<file path="config.mk">
export PLATFORM = asap7
export DESIGN_NAME = keypad_entry_ctrl
export DESIGN_NICKNAME = d
export VERILOG_FILES = /design/src/rtl/keypad_entry_ctrl.sv
export SDC_FILE = /design/constraint.sdc
export NUM_CORES = 1
export LEC_CHECK = 0
export BUFFER_PORTS_ARGS = -buffer_cell BUFx4_ASAP7_75t_R
export CORE_ASPECT_RATIO = 0.7
export CORE_UTILIZATION = 50
export CORNER = TC
export CTS_CLUSTER_DIAMETER = 15
export DETAILED_ROUTE_END_ITERATION = 16
export PLACE_DENSITY = 0.79
export SYNTH_ARGS = -nofsm -noshare
export SYNTH_HDL_FRONTEND = slang
export SYNTH_SLANG_ARGS = --single-unit
export TNS_END_PERCENT = 1
</file>
<file path="constraint.sdc">
# times in ps, capacitances in fF
create_clock -name clk -period 850 [get_ports clk]
set_input_delay 170 -clock clk [delete_from_list [all_inputs] [get_ports clk]]
set_output_delay 170 -clock clk [all_outputs]
set_load 3 [all_outputs]
</file>
<file path="src/rtl/keypad_entry_ctrl.sv">
// keypad_entry_ctrl
// Turns raw one-hot keypad lines into committed BCD digits.
// The raw key lines pass through a 2-flop synchroniser.
// A press/release FSM debounces each key so that one physical press commits one digit.
// Committed digits shift into an NDIGITS-deep entry buffer.
// An enter strobe publishes the buffer as a number.
//
// Handshake/strobe semantics: clr and ent are single-cycle synchronous strobes
// with no back-pressure. value_valid is a one-cycle qualifier and is high on
// exactly the cycle in which value holds a newly published number. When
// strobes and a commit land in the same cycle, the priority is:
// clr > ent (only when the buffer is non-empty) > digit commit.
module keypad_entry_ctrl #(
    parameter int DEBOUNCE_CYCLES = 16,
    parameter int NDIGITS         = 4
) (
    input  logic                           clk,
    input  logic                           rst_n,
    input  logic [9:0]                     key_t,
    input  logic                           clr,
    input  logic                           ent,
    output logic [4*NDIGITS-1:0]           digits,
    output logic [$clog2(NDIGITS+1)-1:0]   count,
    output logic [4*NDIGITS-1:0]           value,
    output logic                           value_valid,
    output logic                           ovf,
    output logic                           key_down,
    output logic [3:0]                     cur_code,
    output logic [1:0]                     dbg_state_o
);

    localparam int CW    = $clog2(NDIGITS + 1);
    localparam int CNT_W = $clog2(DEBOUNCE_CYCLES);

    localparam logic [CNT_W-1:0] CNT_LAST  = CNT_W'(DEBOUNCE_CYCLES - 1);
    localparam logic [CW-1:0]    COUNT_MAX = CW'(NDIGITS);

    typedef enum logic [1:0] {
        S_IDLE     = 2'd0,
        S_DB_PRESS = 2'd1,
        S_HELD     = 2'd2,
        S_DB_REL   = 2'd3
    } state_t;

    state_t               state_q;
    logic [CNT_W-1:0]     cnt_q;
    logic [3:0]           cand_q;
    logic                 key_down_q;
    logic [3:0]           cur_code_q;

    logic [9:0]           sync1_q;
    logic [9:0]           sync2_q;
    logic [9:0]           ks;

    logic [4*NDIGITS-1:0] digits_q;
    logic [4*NDIGITS-1:0] digits_d;
    logic [CW-1:0]        count_q;
    logic [4*NDIGITS-1:0] value_q;
    logic                 value_valid_q;
    logic                 ovf_q;

    logic [3:0]           n_set;
    logic                 ks_onehot;
    logic [3:0]           ks_code;
    logic [9:0]           cand_mask;
    logic                 key_match;
    logic                 commit_w;

    // Two-flop synchroniser for the asynchronous key lines.
    always_ff @(posedge clk or negedge rst_n) begin
        if (!rst_n) begin
            sync1_q <= '0;
            sync2_q <= '0;
        end else begin
            sync1_q <= key_t;
            sync2_q <= sync1_q;
        end
    end

    assign ks = sync2_q;

    // Population count and binary encode of the synchronised key vector.
    always_comb begin
        n_set   = 4'd0;
        ks_code = 4'd0;
        for (int i = 0; i < 10; i++) begin
            n_set = n_set + 4'(ks[i]);
            if (ks[i]) begin
                ks_code = 4'(i);
            end
        end
        ks_onehot = (n_set == 4'd1);
    end

    assign cand_mask = 10'(1) << cand_q;
    assign key_match = (ks == cand_mask);

    // A digit commits on the last counting edge of a still-matching press.
    assign commit_w = (state_q == S_DB_PRESS) && key_match && (cnt_q == CNT_LAST);

    // Press/release FSM with its counter and registered key status.
    always_ff @(posedge clk or negedge rst_n) begin
        if (!rst_n) begin
            state_q    <= S_IDLE;
            cnt_q      <= '0;
            cand_q     <= 4'd0;
            key_down_q <= 1'b0;
            cur_code_q <= 4'hF;
        end else begin
            case (state_q)
                S_IDLE: begin
                    if (ks_onehot) begin
                        cand_q  <= ks_code;
                        cnt_q   <= '0;
                        state_q <= S_DB_PRESS;
                    end
                end
                S_DB_PRESS: begin
                    if (!key_match) begin
                        state_q <= S_IDLE;
                    end else if (cnt_q == CNT_LAST) begin
                        cur_code_q <= cand_q;
                        key_down_q <= 1'b1;
                        state_q    <= S_HELD;
                    end else begin
                        cnt_q <= cnt_q + 1'b1;
                    end
                end
                S_HELD: begin
                    // Extra keys while held are ignored; only a full release matters.
                    if (ks == 10'd0) begin
                        cnt_q   <= '0;
                        state_q <= S_DB_REL;
                    end
                end
                S_DB_REL: begin
                    if (ks != 10'd0) begin
                        state_q <= S_HELD;
                    end else if (cnt_q == CNT_LAST) begin
                        key_down_q <= 1'b0;
                        state_q    <= S_IDLE;
                    end else begin
                        cnt_q <= cnt_q + 1'b1;
                    end
                end
                default: begin
                    state_q <= S_IDLE;
                end
            endcase
        end
    end

    // Buffer with the candidate digit shifted in at the low nibble.
    always_comb begin
        digits_d      = digits_q << 4;
        digits_d[3:0] = cand_q;
    end

    // Entry buffer, publish register and overflow flag.
    always_ff @(posedge clk or negedge rst_n) begin
        if (!rst_n) begin
            digits_q      <= '0;
            count_q       <= '0;
            value_q       <= '0;
            value_valid_q <= 1'b0;
            ovf_q         <= 1'b0;
        end else begin
            value_valid_q <= 1'b0;
            if (clr) begin
                digits_q <= '0;
                count_q  <= '0;
                ovf_q    <= 1'b0;
            end else if (ent && (count_q != '0)) begin
                value_q       <= digits_q;
                value_valid_q <= 1'b1;
                digits_q      <= '0;
                count_q       <= '0;
                ovf_q         <= 1'b0;
            end else if (commit_w) begin
                if (count_q < COUNT_MAX) begin
                    digits_q <= digits_d;
                    count_q  <= count_q + 1'b1;
                end else begin
                    ovf_q <= 1'b1;
                end
            end
        end
    end

    assign digits      = digits_q;
    assign count       = count_q;
    assign value       = value_q;
    assign value_valid = value_valid_q;
    assign ovf         = ovf_q;
    assign key_down    = key_down_q;
    assign cur_code    = cur_code_q;
    assign dbg_state_o = state_q;

endmodule
</file>
* Yosys cells after proc, flatten, opt, wreduce, memory -nomap -nowiden
Index checks and enable logic that the tools add are counted.
Word-level totals: register bits after elaboration 72, output and inout port bits 44, word-level logic and storage cells 100
Operators by class: reduce and logical (&&, ||, !) cells 18, shift operators 1, multiplexer cells 41, add/subtract/negate cells 11, bitwise logic cells 1, order comparisons 1, equality and inequality tests 15
Operator list (count):
- 2-to-1 mux 16 bit | 4
- 2-to-1 mux 4 bit | 13
- adder 4 x 1 -> 4 bit | 6
- case mux 4 bit (4 select lines) | 1
- 2-to-1 mux 2 bit | 6
- 2-to-1 mux 3 bit | 4
- 2-to-1 mux 1 bit | 11
- == test 10 bit | 1
- logical NOT 10 bit | 1
- != test 2 bit, second input constant | 5
- nonzero test 10 bit | 1
- left shift 1 x 4 -> 10 bit, first input constant | 1
- nonzero test 3 bit | 3
- case mux 2 bit (4 select lines) | 1
- AND reduction 2 bit | 4
- AND reduction 4 bit | 2
- != test 3 bit, second input constant | 2
- AND reduction 5 bit | 1
- adder 3 x 1 -> 4 bit | 1
- adder 4 x 1 -> 4 bit, second input constant | 1
- == test 2 bit, second input constant | 2
- == test 4 x 1 -> 1 bit, second input constant | 1
- == test 4 bit, second input constant | 1
- adder 2 x 1 -> 3 bit | 1
- other kinds (12) | 14

* Depth between registers and ports, before layout
Gate-level depths: netlist of run 1.
depth after elaboration 12, depth in mapped cells 10, depth with buffers taken out 7

* Worst setup path before layout of run 1
No wires, ideal clock.
path kind reg2reg, start point reg cand_q[2], end point reg digits_q[0] (netlist: digits[0]), cell stages (with the launch flop) 10, library setup time 28.1 ps, arrival 319.6 ps, setup slack 502.3 ps, cells stage by stage DFFASRHQNx1 > BUFx4f > INVx1 > OR4x1 > XNOR2x2 > AND5x2 > AND4x2 > NAND2x2 > BUFx4f > OAI22x1
Between the ends: word-level cells in the longest chain between the ends 6
RTL lines:
- from (decl) | RTL line 47 | logic [3:0] cand_q;
- from (signal assigned) | RTL line 113 | cand_q <= ks_code;
- left shift 1 x 4 -> 10 bit | RTL line 95 | assign cand_mask = 10'(1) << cand_q;
- == test 10 bit | RTL line 96 | assign key_match = (ks == cand_mask);
- logical AND 1 bit (2 in series) | RTL line 99 | assign commit_w = (state_q == S_DB_PRESS) && key_match && (cnt_q == CNT_LAST);
- nonzero test 3 bit (no line)
- AND reduction 2 bit (no line)
- to (signal assigned) | RTL line 181 | digits_q <= digits_d;
- to (decl) | RTL line 55 | logic [4*NDIGITS-1:0] digits_q;
Every way passes these cells. A chain may end at the register's enable or synchronous reset.

* Worst setup path after layout of run 1
start point reg cand_q[0], end point reg digits_q[7] (netlist: digits[7])
Same word-level chain as after synthesis.

==> results of run 1 <==
==> final timing paths <==
check                                 from          end  slack [ps]  depth (start not counted)
max in group asynchronous            rst_n  cur_code[2]         639                          1
worst min register to register  sync1_q[2]        ks[2]          43                          1
worst max register to register   cand_q[0]    digits[7]         437                          7
worst min-delay path            sync1_q[2]        ks[2]          43                          1
worst max-delay path             cand_q[0]    digits[7]         437                          7
min in group asynchronous            rst_n  value_valid         126                          1
==> logic make-up after synthesis <==
kind of cell | Yosys count
other | 1
AO/OA/AOI/OAI | 77
XOR/XNOR | 11
AND/OR/NAND/NOR | 87
flip-flops | 72
buffers and inverters | 96
==> routing by layer <==
metal  vias up  share of wire, %  track usage, %  routed length [µm]
M7           -                 0               0                   0
M6           0                 0               0                   0
M5           0               2.9           1.969                  25
M4          38                12           3.617                 101
M3         218                47           13.59                 411
M2        1912                38           17.96                 330
M1        1290                 -               -                   -
==> power by group <==
part	total, mW	internal [mW]	switching (mW)
registers	0.0987	0.0829	0.0158
logic	0.0632	0.0315	0.0317
clock network	0.0710	0.0355	0.0356
total	0.233	0.150	0.0830
==> stage by stage <==
step | setup slack [ps] | power [mW] | instances | instance area [µm²] | utilization [%]
floorplan | 502.3 | 0.1542 | 415 | 55.49 | -
global placement | 455.7 | 0.1625 | 516 | 61.08 | 59.79
detailed placement | 447.9 | 0.1637 | 516 | 61.08 | 59.79
CTS | 441.6 | 0.2337 | 531 | 62.87 | 61.55
global route | 428.2 | 0.2411 | 531 | 62.87 | 61.55
finish | 436.5 | 0.2329 | 531 | 62.87 | 61.55
==> worst reg2reg max path, stage delays in order (launching register included) <==
cell and delay, ps:
DFFASRHQNx1 99, INVx1 43, OR4x1 47, XNOR2x2 33, AND5x2 36, AND4x2 47
OR2x2 67, OAI22x1 32
==> cells in the final DEF, fill, tap and decap left out, drive strengths merged <==
cell type and n:
AO211 1, DFFASRHQN 72, AO32 2, AO221 1, NAND2 30, AO21 15, AND5 7, AOI211 1
XNOR2 9, AND4 9, OA22 2, OA31 2, OAI22 17, TIEHI 72, OAI21 7, OA211 2
OR5 1, OR3 9, AOI21 3, NOR3 2, XOR2 2, AND2 5, NOR2 5, INV 80
OR2 2, AND3 11, OA21 24, BUF 70, OR4 6
==> cell type report <==
cell class | instances | area share, %
flip-flops and latches | 72 | 43.41
well taps | 62 | 2.876
multi-input cells | 175 | 30.94
clock inverters | 3 | 0.4174
clock buffers | 12 | 2.435
repair buffers | 58 | 9.392
tie cells | 72 | 5.009
inverters | 77 | 5.519
==> sequential cells by signal, summed over array words and instances, names as in the netlist <==
| name | cells |
|---|---|
| count | 3 |
| value_valid | 1 |
| digits | 16 |
| dbg_state_o | 2 |
| cand_q | 4 |
| cnt_q | 4 |
| value | 16 |
| key_down | 1 |
| sync1_q | 10 |
| ks | 10 |
| ovf | 1 |
| cur_code | 4 |
==> reports/metrics.csv, run 1 <==
stage;metric;value;unit
run_status;status;completed;
sta;worst_pin_slew;203.1;ps
yosys;synth_xor_area_share;3.395;%
worst_setup_path;slowest_stage;DFFASRHQNx1;
global_routing;grt_start_max_net_pins;73;
clock_network;cts_tree;done;
route;drtAntennaViolNets;0;
clock_network;hold_buffers;0;
sta;fmax;2.418;GHz
worst_setup_path;slowest_delay;99;ps
yosys;ys_seq_area_share;52.10;%
yosys;synth_area;52.39;µm²
yosys;yosysTopAreaCell;DFFASRHQNx1;
clock_network;clockBufferDepth;2;
yosys;synth_compound_area_share;17.48;%
yosys;synth_comb_area_leader;compound AO/OA/AOI/OAI gates;
yosys;synth_area_leaders;DFFASRHQNx1, INVx1, OAI22x1;
yosys;synthDominantCellAreaShare;52.10;%
finish;nFillCells;515;
die;dieArea;150.4;µm²
finish;area_growth;20.01;%
worst_setup_path;cp_num_buf_inv;1;
finish;multi_input_area;19.45;µm²
sta;clock_skew;3.801;ps
sta;fin_tns_setup;0;ps
worst_setup_path;critical_path_class;flop to flop;
clock_network;clock_latency;63;ps
yosys;synthArstFlopShare;100.0;%
clock_network;cts_resized;0;
route;vias_per_cell;6.512;
route;drt-initial-drc-count;90;
sta;period_share;48.65;%
worst_setup_path;critical_path.top_delay_family;simple AND/OR/NAND/NOR gates;
clock_network;path_clk_slew;23;ps
finish;register_area;27.29;µm²
finish;nets;479;
worst_setup_path;worst_setup_path_start_kind;flop;
global_routing;first_global_vias;3114;
route;num_vias;3458;
yosys;synthAdderAreaFrac;0;%
yosys;synth_commonest_cells;INVx1, DFFASRHQNx1, NAND2x1, OA21x2, OAI22x1;
die;die_w;14.23;µm
placed_design;numPortBuffers;57;
yosys;synthCells;344;
power;p_leak;45.18;nW
worst_setup_path;crit_path_end_kind;flop;
placed_design;gp_congestion;0.5639;
die;core_region_area;102.1;µm²
global_routing;grt_pass1_wl;1428;µm
yosys;synthSimpleGateAreaFrac;16.25;%
sta;finalHoldWorstSlack;42.96;ps
worst_setup_path;crit_fanout;17;
yosys;postSynthAreaPerCell;0.1523;µm²
placed_design;dpl.hpwl;630.2;µm
yosys;yosysMostFrequentCell;INVx1;
finish;diodes;0;
die;pin_count;58;
die;die_h;10.56;µm
sta;rsz0062_at_grt;false;
route;dr.pass1.iters;4;
route;drc;0;
worst_setup_path;path_cells;INVx1, OR4x1, XNOR2x2, AND5x2, AND4x2, OR2x2, OAI22x1;
die;start_util;51.28;%
yosys;synth-seq-cells;72;
clock_network;cts-root-buf;BUFx4;
worst_setup_path;required;905;ps
yosys;synth_cell_types;38;
clock_network;clkSinkCount;72;
sta;maxSlewViolCount;0;
clock_network;cts_setup_buffers;0;
clock_network;cts_max_level;3;
global_routing;grtUsageTotal;7.494;%
die;row_count;31;
sta;final_hold_viol_count;0;
yosys;yosys_warnings;1;
sta;slew_headroom;36.54;%
sta;setup_viol;0;
global_routing;grt_overflow;0;
flow_run;cap_violations;0;
hold_path;hold_path_class;flop to flop;
sta;final.min_clock_period;413.5;ps
finish;layout-drive-gt1-share;26.87;%
power;p_per_area;3705;nW/µm²
clock_network;cts-buffers-inserted;9;
route;wl_per_cell;1.635;µm
power;ir_drop;0.001139;V
yosys;ys.flop_type;DFFASRHQNx1;
route;finalWirelength;868;µm
worst_setup_path;arrival;468;ps
Note: power is estimated with default switching activity, not from simulation.
==> run 2: changes to the inputs <==
--- a/config.mk
+++ b/config.mk
@@ -11,7 +11,7 @@
 export CORNER = TC
 export CTS_CLUSTER_DIAMETER = 15
 export DETAILED_ROUTE_END_ITERATION = 16
-export PLACE_DENSITY = 0.79
+export PLACE_DENSITY = 0.81
 export SYNTH_ARGS = -nofsm -noshare
 export SYNTH_HDL_FRONTEND = slang
 export SYNTH_SLANG_ARGS = --single-unit
==> constraint.sdc (replaced) <==
# times in ps, capacitances in fF
create_clock -name clk -period 350 [get_ports clk]
set_input_delay 70 -clock clk [delete_from_list [all_inputs] [get_ports clk]]
set_output_delay 70 -clock clk [all_outputs]
set_load 3 [all_outputs]
==> run 2 against run 1 <==
Effect of this change: global-route usage increased by 0.39 points; clock power increased by 110%; maximum frequency increased by 18%; combinational power increased to 3.3 times the previous value; largest cell class unchanged; cell area increased by 3.5%.
==> reports/metrics.csv, run 2 (synthesis gave the netlist of run 1 again) <==
stage;metric;value;unit;change
run_status;status;completed;;
power;ir_drop;0.002229;V;+96%
finish;nets;503;;+5.0%
finish;area_growth;24.24;%;
hold_path;min_path_cells;1;;unchanged
sta;period_share;99.78;%;+51 points
sta;maxSlewViolCount;0;;unchanged
finish;nFillCells;535;;+3.9%
power;p_per_area;8911;nW/µm²;+140%
route;drc;0;;unchanged
worst_setup_path;required;390;ps;-514 ps
clock_network;clockBufferDepth;2;;unchanged
clock_network;cts-buffers-inserted;9;;unchanged
worst_setup_path;critical_path.top_delay_family;simple AND/OR/NAND/NOR gates;;
die;die_w;14.23;µm;unchanged
sta;rsz0062_at_grt;true;;
power;p_leak;48.54;nW;+7.4%
sta;finalHoldWorstSlack;13.80;ps;-29.16 ps
global_routing;grt_overflow;0;;unchanged
sta;setup_ws;0.7801;ps;-435.7 ps
placed_design;gp_congestion;0.5603;;-0.64%
die;core_region_area;102.1;µm²;unchanged
sta;worst_pin_slew;196.8;ps;-6.322 ps
route;num_vias;3533;;+2.2%
finish;register_area;27.29;µm²;unchanged
finish;utilization;63.72;%;+2.2 points
clock_network;path_clk_slew;21;ps;-2 ps
global_routing;grt_pass1_wl;1523;µm;+6.7%
placed_design;numPortBuffers;57;;unchanged
route;finalWirelength;911;µm;+5.0%
placed_design;dpl.hpwl;690.3;µm;+9.5%
worst_setup_path;critPathLaunch;cand_q[2];;
route;drt-initial-drc-count;94;;+4.4%
hold_path;hold_path_class;input pin to flop;;
die;die_h;10.56;µm;unchanged
worst_setup_path;crit_fanout;17;;unchanged
finish;fin_cells;554;;+4.3%
worst_setup_path;ff2ff_setup_slack;0.8;ps;-436 ps
finish;diodes;0;;unchanged
worst_setup_path;reg2reg_from;cand_q[2];;
die;start_util;51.28;%;unchanged
die;dieArea;150.4;µm²;unchanged
route;drtAntennaViolNets;0;;unchanged
worst_setup_path;critical_path_class;flop to flop;;
flow_run;cap_violations;0;;unchanged
die;pin_count;58;;unchanged
route;dr.pass1.iters;4;;unchanged
placed_design;dp.cells;538;;+4.3%
route;vias_per_cell;6.377;;-2.1%
worst_setup_path;crit_top_cell;NAND2x2;;
finish;mostFrequentLayoutCells;INVx1, DFFASRHQNx1, TIEHIx1;;
worst_setup_path;arrival;390;ps;-79 ps
global_routing;grt_start_max_net_pins;66;;-9.6%
clock_network;clock_latency;62;ps;about the same
sta;final_hold_viol_count;0;;unchanged
worst_setup_path;cp.depth;8;;+1
worst_setup_path;reg2reg_depth;8;;+1
worst_setup_path;endpoint;digits[7];;
sta;fmax;2.864;GHz;+18%
finish;multi_input_area;19.46;µm²;about the same
worst_setup_path;rr_endpoint;digits[7];;
die;row_count;31;;unchanged
clock_network;clkSinkCount;72;;unchanged
clock_network;cts-root-buf;BUFx4;;
worst_setup_path;path_cells;BUFx6f, NAND2x2, OR3x1, XNOR2x2, AND5x2, AND4x2, NAND2x2, OAI22x1;;
worst_setup_path;slowest_delay;70;ps;-29 ps
finish;layout-drive-gt1-share;30.49;%;+3.6 points
worst_setup_path;worst_setup_path_start_kind;flop;;
sta;setup_viol;0;;unchanged
global_routing;first_global_vias;3296;;+5.8%
power;finalPower;0.5800;mW;+150%
sta;final.min_clock_period;349.2;ps;-64.27 ps
finish;layout_commonest_cell;INVx1;;
clock_network;cts_tree;done;;
worst_setup_path;slowest_stage;DFFASRHQNx1;;
global_routing;grtUsageTotal;7.883;%;+0.39 points
sta;clock_skew;4.000;ps;+0.1990 ps
worst_setup_path;cp_num_buf_inv;1;;unchanged
sta;slew_headroom;38.52;%;+2.0 points
placed_design;dp_slack;-0.2323;ps;-448.1 ps
route;wl_per_cell;1.644;µm;+0.60%
clock_network;cts_max_level;3;;unchanged
worst_setup_path;crit_path_end_kind;flop;;
[run 2: through the flow]
stage	instance area (µm²)	TNS, ps
floorplan	55.49	0
finish	65.09	0
global placement	63.29	0
global route	65.09	-7.075
detailed placement	63.29	-0.2323
CTS	65.04	0
[run 2: power by group]
part	switching (mW)	internal, mW
clock network	0.0753	0.0759
registers	0.0158	0.201
logic	0.108	0.103
total	0.199	0.381
[run 2: what timing repair did]
action / 4_1_cts / 5_1_grt
hold buffers: 0 / 0
pin swaps: 0 / 2
resized for setup: 0 / 2
setup endpoints to repair: 11 / 17
setup buffers: 2 / 0
[run 2: per-layer routing]
metal	part of all wire, %	wire length [µm]	vias up	global-route usage, %
M1	-	-	1337	-
M2	37	336	1947	18.08
M3	50	458	206	15.64
M4	10	93	43	2.969
M5	2.5	23	0	2.025
M6	0	0	0	0
M7	0	0	-	0
[run 2: worst min-delay path by stage]
stage | start | slack (ps) | to
2_1_floorplan | rst_n | 43 | cur_code[0]
3_5_place_dp | sync1_q[5] | 47 | ks[5]
5_1_grt | key_t[7] | 10 | sync1_q[7]
4_1_cts | key_t[7] | 12 | sync1_q[7]
3_3_place_gp | sync1_q[1] | 47 | ks[1]
6_report | key_t[7] | 14 | sync1_q[7]
[run 2: cell type report]
class | instances | area share (%)
inverter | 77 | 5.332
tap | 62 | 2.778
tie | 72 | 4.839
multi-input combinational | 175 | 29.91
timing repair buffer | 82 | 12.88
clock buffer | 14 | 2.330
sequential | 72 | 41.94
